### src/rtl/bnn_ctrl_pkg.sv
// Shared types and default geometry for the BNN inference sequencer.
// The DEF_* constants are the default module parameters. N_IMG_BYTES and
// score_t follow those defaults.
package bnn_ctrl_pkg;

   localparam int DEF_IMG_BITS      = 784;
   localparam int DEF_BYTE_W        = 8;
   localparam int DEF_N_CLASSES     = 10;
   localparam int DEF_SCORE_W       = 7;
   localparam int DEF_CLASS_W       = 4;
   localparam int DEF_SETTLE_CYCLES = 16;

   localparam int N_IMG_BYTES = DEF_IMG_BITS / DEF_BYTE_W;
   localparam int SETTLE_W    = 8;

   typedef logic [DEF_SCORE_W-1:0] score_t;

   typedef enum logic [2:0] {
      ST_IDLE,
      ST_LOAD,
      ST_SETTLE,
      ST_CAPTURE,
      ST_ARGMAX,
      ST_DONE
   } ctrl_state_t;

endpackage

### src/rtl/bnn_infer_ctrl_argmax.sv
// Sequential argmax over a registered array of class scores.
// A start pulse captures the scores and seeds the best candidate with class 0.
// The block then examines one class per cycle. A strict compare means ties
// keep the lowest index. done_o is high in the cycle that examines the last
// class. class_o/score_o are updated on the edge that ends that cycle and are
// held until the next result.
module bnn_argmax_seq
   import bnn_ctrl_pkg::*;
#(
   parameter int N_CLASSES = DEF_N_CLASSES,
   parameter int SCORE_W   = DEF_SCORE_W,
   parameter int CLASS_W   = DEF_CLASS_W
) (
   input  logic                         clk_i,
   input  logic                         rst_i,
   input  logic                         start_i,
   input  logic [N_CLASSES*SCORE_W-1:0] scores_i,
   output logic                         done_o,
   output logic [CLASS_W-1:0]           class_o,
   output logic [SCORE_W-1:0]           score_o
);

   logic [SCORE_W-1:0] score_q [N_CLASSES];
   logic [SCORE_W-1:0] score_d [N_CLASSES];
   logic [CLASS_W-1:0] idx_q, idx_d;
   logic [CLASS_W-1:0] best_idx_q, best_idx_d;
   logic [SCORE_W-1:0] best_q, best_d;
   logic [CLASS_W-1:0] res_idx_q, res_idx_d;
   logic [SCORE_W-1:0] res_score_q, res_score_d;
   logic               run_q, run_d;

   // Capture scores on start, then walk one class per cycle updating the best
   always_comb begin
      for (int c = 0; c < N_CLASSES; c++) begin
         score_d[c] = score_q[c];
      end
      idx_d       = idx_q;
      best_idx_d  = best_idx_q;
      best_d      = best_q;
      res_idx_d   = res_idx_q;
      res_score_d = res_score_q;
      run_d       = run_q;
      done_o      = 1'b0;
      if (start_i) begin
         for (int c = 0; c < N_CLASSES; c++) begin
            score_d[c] = scores_i[c*SCORE_W +: SCORE_W];
         end
         best_idx_d = '0;
         best_d     = scores_i[SCORE_W-1:0];
         idx_d      = CLASS_W'(1);
         run_d      = 1'b1;
      end else if (run_q) begin
         if (score_q[idx_q] > best_q) begin
            best_idx_d = idx_q;
            best_d     = score_q[idx_q];
         end
         if (idx_q == CLASS_W'(N_CLASSES-1)) begin
            run_d       = 1'b0;
            done_o      = 1'b1;
            res_idx_d   = best_idx_d;
            res_score_d = best_d;
         end else begin
            idx_d = idx_q + 1'b1;
         end
      end
   end

   // Score array, walk pointer, running best and held result
   always_ff @(posedge clk_i) begin
      if (rst_i) begin
         for (int c = 0; c < N_CLASSES; c++) begin
            score_q[c] <= '0;
         end
         idx_q       <= '0;
         best_idx_q  <= '0;
         best_q      <= '0;
         res_idx_q   <= '0;
         res_score_q <= '0;
         run_q       <= 1'b0;
      end else begin
         for (int c = 0; c < N_CLASSES; c++) begin
            score_q[c] <= score_d[c];
         end
         idx_q       <= idx_d;
         best_idx_q  <= best_idx_d;
         best_q      <= best_d;
         res_idx_q   <= res_idx_d;
         res_score_q <= res_score_d;
         run_q       <= run_d;
      end
   end

   assign class_o = res_idx_q;
   assign score_o = res_score_q;

endmodule

### src/rtl/bnn_infer_ctrl.sv
// Sequencer around the combinational BNN datapath: loads a byte-streamed
// image, holds it on the BNN input, waits SETTLE_CYCLES for the multicycle
// path, captures the class scores, and reports the argmax with a done pulse.
// Optional macro BNN_TRIGGER_EN adds trigger_o. trigger_o is high from the
// first settle cycle through the capture cycle, for side-channel capture.
module bnn_infer_ctrl
   import bnn_ctrl_pkg::*;
#(
   parameter int IMG_BITS      = DEF_IMG_BITS,
   parameter int BYTE_W        = DEF_BYTE_W,
   parameter int N_CLASSES     = DEF_N_CLASSES,
   parameter int SCORE_W       = DEF_SCORE_W,
   parameter int CLASS_W       = DEF_CLASS_W,
   parameter int SETTLE_CYCLES = DEF_SETTLE_CYCLES
) (
   input  logic                         clk_i,
   input  logic                         rst_i,
   input  logic                         start_i,
   input  logic [BYTE_W-1:0]            img_data_i,
   input  logic                         img_valid_i,
   output logic                         img_ready_o,
   output logic [IMG_BITS-1:0]          bnn_layer_o,
   input  logic [N_CLASSES*SCORE_W-1:0] bnn_scores_i,
   output logic                         busy_o,
   output logic                         done_o,
`ifdef BNN_TRIGGER_EN
   output logic                         trigger_o,
`endif
   output logic [CLASS_W-1:0]           class_o,
   output logic [SCORE_W-1:0]           score_o
);

   localparam int N_BYTES = IMG_BITS / BYTE_W;
   localparam int BCNT_W  = (N_BYTES > 1) ? $clog2(N_BYTES) : 1;

   ctrl_state_t         state_q, state_d;
   logic [BCNT_W-1:0]   byte_cnt_q, byte_cnt_d;
   logic [SETTLE_W-1:0] settle_cnt_q, settle_cnt_d;
   logic [IMG_BITS-1:0] layer_q, layer_d;
   logic                argmax_start;
   logic                argmax_done;

   // Next-state logic: image loading, settle countdown and argmax hand-off
   always_comb begin
      state_d      = state_q;
      byte_cnt_d   = byte_cnt_q;
      settle_cnt_d = settle_cnt_q;
      layer_d      = layer_q;
      argmax_start = 1'b0;
      unique case (state_q)
         ST_IDLE: begin
            if (start_i) begin
               byte_cnt_d = '0;
               state_d    = ST_LOAD;
            end
         end
         ST_LOAD: begin
            if (img_valid_i) begin
               layer_d[int'(byte_cnt_q)*BYTE_W +: BYTE_W] = img_data_i;
               if (byte_cnt_q == BCNT_W'(N_BYTES-1)) begin
                  byte_cnt_d   = '0;
                  settle_cnt_d = SETTLE_W'(SETTLE_CYCLES);
                  state_d      = ST_SETTLE;
               end else begin
                  byte_cnt_d = byte_cnt_q + 1'b1;
               end
            end
         end
         ST_SETTLE: begin
            if (settle_cnt_q == SETTLE_W'(1)) begin
               settle_cnt_d = '0;
               state_d      = ST_CAPTURE;
            end else begin
               settle_cnt_d = settle_cnt_q - 1'b1;
            end
         end
         ST_CAPTURE: begin
            argmax_start = 1'b1;
            state_d      = ST_ARGMAX;
         end
         ST_ARGMAX: begin
            if (argmax_done) begin
               state_d = ST_DONE;
            end
         end
         ST_DONE: begin
            state_d = ST_IDLE;
         end
         default: begin
            state_d = ST_IDLE;
         end
      endcase
   end

   // State, counters and the image register that drives the BNN input
   always_ff @(posedge clk_i) begin
      if (rst_i) begin
         state_q      <= ST_IDLE;
         byte_cnt_q   <= '0;
         settle_cnt_q <= '0;
         layer_q      <= '0;
      end else begin
         state_q      <= state_d;
         byte_cnt_q   <= byte_cnt_d;
         settle_cnt_q <= settle_cnt_d;
         layer_q      <= layer_d;
      end
   end

   bnn_argmax_seq #(
      .N_CLASSES (N_CLASSES),
      .SCORE_W   (SCORE_W),
      .CLASS_W   (CLASS_W)
   ) u_argmax (
      .clk_i     (clk_i),
      .rst_i     (rst_i),
      .start_i   (argmax_start),
      .scores_i  (bnn_scores_i),
      .done_o    (argmax_done),
      .class_o   (class_o),
      .score_o   (score_o)
   );

   assign img_ready_o = (state_q == ST_LOAD);
   assign busy_o      = (state_q != ST_IDLE);
   assign done_o      = (state_q == ST_DONE);
   assign bnn_layer_o = layer_q;

`ifdef BNN_TRIGGER_EN
   assign trigger_o = (state_q == ST_SETTLE) || (state_q == ST_CAPTURE);
`endif

endmodule

### config.mk
export PLATFORM = asap7
export DESIGN_NAME = bnn_infer_ctrl
export DESIGN_NICKNAME = d
export VERILOG_FILES = /design/src/rtl/bnn_ctrl_pkg.sv /design/src/rtl/bnn_infer_ctrl_argmax.sv /design/src/rtl/bnn_infer_ctrl.sv
export SDC_FILE = /design/constraint.sdc
export NUM_CORES = 2
export LEC_CHECK = 0
export BUFFER_PORTS_ARGS = -buffer_cell BUFx2_ASAP7_75t_R
export CORE_ASPECT_RATIO = 2
export CORE_MARGIN = 1
export CORE_UTILIZATION = 45
export CORNER = TC
export DETAILED_ROUTE_END_ITERATION = 7
export PLACE_DENSITY = 0.71
export RECOVER_POWER = 100
export SLEW_MARGIN = 25
export SYNTH_ARGS = -nofsm -noshare
export SYNTH_HDL_FRONTEND = slang
export SYNTH_SLANG_ARGS = --single-unit
### constraint.sdc
# times in ps, capacitances in fF
create_clock -name clk_i -period 390 [get_ports clk_i]
set_input_delay 97.5 -clock clk_i [delete_from_list [all_inputs] [get_ports clk_i]]
set_output_delay 97.5 -clock clk_i [all_outputs]
set_load 2 [all_outputs]
# --- Word level (Yosys, flattened, before mapping) ---
# Memory sizes are Yosys's and may differ from the RTL's.
# Cells that the tools add are included.
word_totals:
  reg_bits: 829
  mem_bits_rw: 70
  inputBits: 82
  output_inout_bits: 798
  elab_cells: 103
  memories: 1
memory_table:
  columns: ["name", "words", "word_bits", "rd", "rd_clocked_by_memory_dff", "write_ports", "line_no", "source"]
  rows:
  - ["u_argmax.score_q", 10, 7, 1, 0, 10, "bnn_infer_ctrl_argmax.sv:23", "logic [SCORE_W-1:0] score_q [N_CLASSES];"]
op_classes:
  addsub: 4
  order_cmp: 1
  eq_ne: 15
  shift: 2
  mux: 43
  n_bitwise: 12
  reduce_logical: 14
ops:
  columns: ["operator", "n"]
  rows:
  - ["$bwmux 784", 1]
  - ["$shift 8x33->784 const A", 1]
  - ["$shiftx 8x33->784", 1]
  - ["$mux 7", 16]
  - ["$mux 70", 1]
  - ["$neg 10->33", 1]
  - ["$mux 8", 3]
  - ["$pmux 8 s2", 1]
  - ["$mux 3", 5]
  - ["$pmux 3 s5", 1]
  - ["$pmux 7 s2", 1]
  - ["$mux 1", 13]
  - ["$ne 2x2->1 const B", 5]
  - ["$or 1x1->1", 10]
  - ["$reduce_and 3->1", 3]
  - ["$eq 8x1->1 const B", 1]
  - ["$reduce_and 2->1", 4]
  - ["$sub 8x1->8 const B", 1]
  - ["$add 7x1->7 const B", 1]
  - ["$eq 7x7->1 const B", 1]
  - ["$gt 7x7->1", 1]
  - ["$eq 3x2->1 const B", 2]
  - ["$eq 3x3->1 const B", 2]
  - ["$reduce_bool 2->1", 3]
  - ["11 further kinds", 12]

# --- Longest topological paths before layout ---
logic_depth:
  word_depth: 6
  mapped_depth: 14
  mapped_depth_nobuf: 9

# --- Modules after synthesis ---
# A second synthesis with hierarchy kept.
hier_totals:
  cells_unflattened: 4892
  hier_area_um2: 610.363
by_module_without_submodules:
  columns: ["mod", "instances", "cells_each", "area_each_um2", "seq_area_each_um2"]
  rows:
  - ["bnn_infer_ctrl", 1, 4359, 539.198, 233.863]
  - ["bnn_argmax_seq", 1, 533, 71.165, 28.285]

# --- Least setup slack after synthesis ---
# No wires, ideal clock.
synth_timing:
  path_kind: "register to register"
  startpoint: "register byte_cnt_q[3]"
  endpoint: "register layer_q[478] (netlist: bnn_layer_o[478])"
  setup_time_ps: 20.1
  t_arrival_ps: 418.8
  required_time_ps: 369.9
  path_slack_ps: -49.0
  stages_incl_launch_ff: 12
  n_path_buf: 4
  synth_period_minus_slack_ps: 439.0
  cell_sequence: "DFFHQNx1 BUFx3 AND4x2 AND3x2 XNOR2x2 OR3x1 BUFx3 OR3x1 BUFx2 BUFx3 NAND2x1 OA211x2"
synth_between:
  elab_chain_cells: 3
  elab_cells_between_ends: 4
  cone_classes: "1 x add/sub; 2 x shift; 1 x mux"
synth_rtl:
  columns: ["element", "line_no", "source"]
  rows:
  - ["start, declared", "bnn_infer_ctrl.sv:37", "logic [BCNT_W-1:0] byte_cnt_q, byte_cnt_d;"]
  - ["start signal, assigned", "bnn_infer_ctrl.sv:104", "byte_cnt_q <= byte_cnt_d;"]
  - ["$neg 10->33 (*)", "bnn_infer_ctrl.sv:59", "layer_d[int'(byte_cnt_q)*BYTE_W +: BYTE_W] = img_data_i;"]
  - ["$shiftx 8x33->784 / $shift 8x33->784 (equally long branches)", "bnn_infer_ctrl.sv:59", null]
  - ["$bwmux 784 (*)", "bnn_infer_ctrl.sv:59", null]
  - ["end signal, assigned", "bnn_infer_ctrl.sv:106", "layer_q <= layer_d;"]
  - ["end, declared", "bnn_infer_ctrl.sv:39", "logic [IMG_BITS-1:0] layer_q, layer_d;"]
# Mark *: on every way between the ends. The rest lies on a longest branch, timed or not.
# A chain may end at the register's enable or synchronous reset.

# --- Worst setup path in the final report ---
layout_timing:
  startpoint: "register u_argmax.idx_q[0]"
  endpoint: "register u_argmax.best_q[2]"
layout_between:
  elab_chain_cells: 5
layout_rtl:
  columns: ["element", "line_no", "source"]
  rows:
  - ["start, declared", "bnn_infer_ctrl_argmax.sv:25", "logic [CLASS_W-1:0] idx_q, idx_d;"]
  - ["start signal, assigned", "bnn_infer_ctrl_argmax.sv:84", "idx_q <= idx_d;"]
  - ["$mem_v2 10x7 (*)", null, null]
  - ["$gt 7x7->1", "bnn_infer_ctrl_argmax.sv:53", "if (score_q[idx_q] > best_q) begin"]
  - ["$mux 7 (*)", "bnn_infer_ctrl_argmax.sv:53", null]
  - ["$mux 7 (*)", "bnn_infer_ctrl_argmax.sv:52", "end else if (run_q) begin"]
  - ["$mux 7 (*)", "bnn_infer_ctrl_argmax.sv:44", "if (start_i) begin"]
  - ["end signal, assigned", "bnn_infer_ctrl_argmax.sv:86", "best_q <= best_d;"]
  - ["end, declared", "bnn_infer_ctrl_argmax.sv:27", "logic [SCORE_W-1:0] best_q, best_d;"]
# Mark *: on every way between the ends. The rest lies on a longest branch, timed or not. The select of a mux whose other input is x is not followed.

==> impl_metrics.yaml <==
place:
  port_buffers: 879
  placed_cell_area_um2: 646
  dpl.hpwl_mm: 13.9
  dp.cells: 5629
  place_congestion: 0.613
  pre_cts_slack_ps: -46.6
worst_setup_path:
  start_kind: "flip-flop"
  crit_start: "u_argmax.idx_q[0]"
  rr_worst_depth: 12
  endpoint_kind: "flip-flop"
  cp_slowest_cell: "DFFHQNx2"
  r2r_end: "u_argmax.best_q[2]"
  worstPathCellList: "BUFx6f, BUFx12f, AND2x4, AO21x1, AO221x1, OA21x2, AO222x2, OR3x2, OR3x2, BUFx6f, AO21x1, OA211x2"
  rr_startpoint: "u_argmax.idx_q[0]"
  crit_path_end: "u_argmax.best_q[2]"
  critPathArrivalTime_ps: 522
  crit_type: "flip-flop to flip-flop"
  worstPathRequired_ps: 471
  crit_fanout: 7
  rrSetupSlack_ps: -51
  crit_path_max_incr_delay_ps: 72
detailed_routing:
  ant_nets: 0
  wirelength_mm: 18.5
  vias_per_cell: 7.82
  vias: 44700
  drc: 0
  dr.pass1.iters: 4
  initialDrtViolationCount: 1301
  post_drt_wl_per_cell_um: 3.24
sta:
  setup_viol: 436
  finalMaxSlewViolations: 0
  fin_crit_ps: 441
  worst_slew_pin_slew_ps: 169
  fmax_mhz: 2270
  skew_ps: 13.0
  worst_slack_ps: -50.6
  tns_ps: -3420
  timing.final.crit_share_pct: 113
  rsz0062_at_grt: "true"
  slew_headroom_pct: 47.3
  hold_viol: 0
  fin_hold_ws_ps: 33.8
floorplan:
  core_area_mm2: 0.00125
  die_y_um: 52.2
  die_x_um: 27.1
  start_util_pct: 45.3
  design.die.area_mm2: 0.00141
  ioPinCount: 880
  rows: 185
cts:
  cts_buffers: 43
  cts_sinks: 899
  clkSlewWorstSetupHoldPaths_ps: 19
  clock_path_buffers: 3
  cts.htree.levels: 2
  clk_latency_ps: 93
  root_buffer: "BUFx16f"
  cts_tree: "built"
  cts_hold_buffers: 0
layout:
  layout.nets: 5398
  num-fill-cells: 6492
  drive_gt1_share_pct: 44.3
  regArea_um2: 262
  final_util_pct: 53.8
  stdcell_area_um2: 673
  area_growth_syn_to_layout_pct: 18.8
  layoutNonFillerInstCount: 5720
  multi_input_area_um2: 241
  antenna_cells: 0
global_routing:
  grt_max_degree: 136
  grtUsageTotal_pct: 15.0
  grt_overflow: 0
  grt_pass1_vias: 38600
  grt_pass1_wl_mm: 25.7
flow_run:
  drv_cap: 0
worst_hold_path:
  hold_path.class: "input port to flip-flop"
power_and_ir_drop:
  p_comb_share_pct: 3.4
  finalPower_mw: 5.24
  power-per-cell-area_mw_per_mm2: 7780
  intPower_mw: 4.10
  peakVddDrop_mv: 5.10
  seqPwrFrac_pct: 52.0
  p_leak_nw: 760
  p_switching_mw: 1.14
  p_clk_share_pct: 44.5
  switching_share_pct: 21.7
synth:
  synthTopCellsByArea: "DFFHQNx1, OA211x2, NAND2x1, INVx1, BUFx2"
  synthArstFlopShare_pct: 0
  synth_seq_cells: 899
  yosysWarnings: 7
  ys_seq_area_share_pct: 46.3
  synth_area_um2: 566
  synth.top_cell.area_share_pct: 46.3
  synth_ff_type: "DFFHQNx1"
  netlist_instances: 4512
  avgSynthCellArea_um2: 0.126
  synth_top_area_cell: "DFFHQNx1"
  ys_types: 41
  syn_nets: 4594
run_status:
  status: "complete, but fails checks"
  failed_checks: "setup timing"
==> synthesized netlist by cell type (12+ instances only) <==
| library cell | count |
|---|---|
| AO21x1 | 233 |
| OR2x2 | 47 |
| AND4x1 | 12 |
| NAND2x1 | 678 |
| AND2x2 | 111 |
| DFFHQNx1 | 899 |
| OA21x2 | 28 |
| AOI21x1 | 23 |
| NOR2x1 | 47 |
| BUFx2 | 342 |
| BUFx3 | 62 |
| OR3x1 | 101 |
| OA211x2 | 825 |
| OR4x1 | 25 |
| INVx1 | 858 |
| AND3x1 | 131 |
| OAI21x1 | 16 |
==> layout by cell type (no fill, tap or decap), types with 3 or more instances in the layout <==
master / instances
AND2x2: 110
AND3x1: 130
AND4x1: 13
AND5x1: 4
AO21x1: 233
AO221x1: 7
AO32x1: 10
AOI211x1: 6
AOI21x1: 23
AOI221x1: 4
AOI22x1: 3
BUFx10: 14
BUFx16f: 5
BUFx2: 924
BUFx24: 43
BUFx3: 145
BUFx4f: 9
BUFx6f: 86
CKINVDCx5p33: 4
DFFHQNx1: 897
INVx1: 856
INVx3: 4
NAND2x1: 593
NAND2x2: 85
NAND3x1: 3
NOR2x1: 47
NOR3x1: 3
OA211x2: 825
OA21x2: 28
OAI21x1: 16
OAI22x1: 5
OR2x2: 47
OR3x1: 100
OR3x2: 3
OR4x1: 25
XNOR2x2: 8
==> power by group through the flow <==
stage | Sequential (mW) | Clock (mW) | Combinational [mW]
detailed placement | 2.83 | 0 | 0.181
floorplan | 2.83 | 0 | 0.113
global route | 2.72 | 2.41 | 0.186
CTS | 2.73 | 2.34 | 0.181
global placement | 2.83 | 0 | 0.180
finish | 2.73 | 2.33 | 0.179
==> what timing repair did <==
| item | CTS | global route |
|---|---|---|
| setup buffers | 6 | 1 |
| endpoints found under the hold margin | 0 | 0 |
| gates resized for setup | 22 | 17 |
| pin swaps | 14 | 2 |
| gates cloned | 5 | 0 |
| setup endpoints to repair | 20 | 109 |
==> worst min path at each step <==
stage | startpoint | endpoint | slack, ps | cells past startpoint
finish | bnn_scores_i[0] | u_argmax.score_q[0][0] | 34 | 3
global route | bnn_scores_i[55] | u_argmax.score_q[7][6] | 28 | 2
CTS | bnn_scores_i[3] | u_argmax.score_q[0][3] | 21 | 3
detailed placement | u_argmax.score_q[0][1] | u_argmax.score_q[0][1] | 54 | 1
global placement | u_argmax.score_q[0][1] | u_argmax.score_q[0][1] | 54 | 1
floorplan | u_argmax.score_q[0][3] | u_argmax.score_q[0][3] | 50 | 1
==> worst max-delay path, delay by kind of cell (launching register included) <==
kind            cells  cell delay [ps]
buf+inv             3               71
simple gates        3               98
flops               1               72
compound gates      6              186
==> registers in the layout, summed over array words and instances (netlist names) <==
name                 cells
byte_cnt_q               7
u_argmax.score_q        70
settle_cnt_q             8
u_argmax.score_o         7
u_argmax.best_idx_q      4
u_argmax.best_q          7
u_argmax.run_q           1
u_argmax.idx_q           4
u_argmax.class_o         4
state_q                  3
bnn_layer_o            784
==> layer usage <==
layer  track usage [%]  wire, um  up-vias
M1                   -         -    16300
M2                33.0      6340    24600
M3                32.4      9340     3324
M4                4.39      2270      456
M5                2.91       557        6
M6                   0         0        4
M7              0.0858        28        -
==> final cells by class <==
class | instances | share of cell area (%)
Timing Repair Buffer | 1167 | 14.1
Tap cell | 370 | 1.60
Sequential cell | 899 | 39.0
Multi-Input combinational cell | 2346 | 35.8
Clock inverter | 15 | 0.533
Inverter | 859 | 5.59
Clock buffer | 64 | 3.37
==> cell families (layout without fill, tap and decap cells) <==
kind of cell           after synthesis  count (layout)  share of synthesized area, %
buffers and inverters             1267            2105                          12.1
AND/OR/NAND/NOR                   1169            1169                          18.3
AO/OA/AOI/OAI                     1168            1168                          23.1
flip-flops                         899             899                          46.3
XOR/XNOR                             9               9                         0.255
No activity file was read; power rests on OpenSTA's default activity.
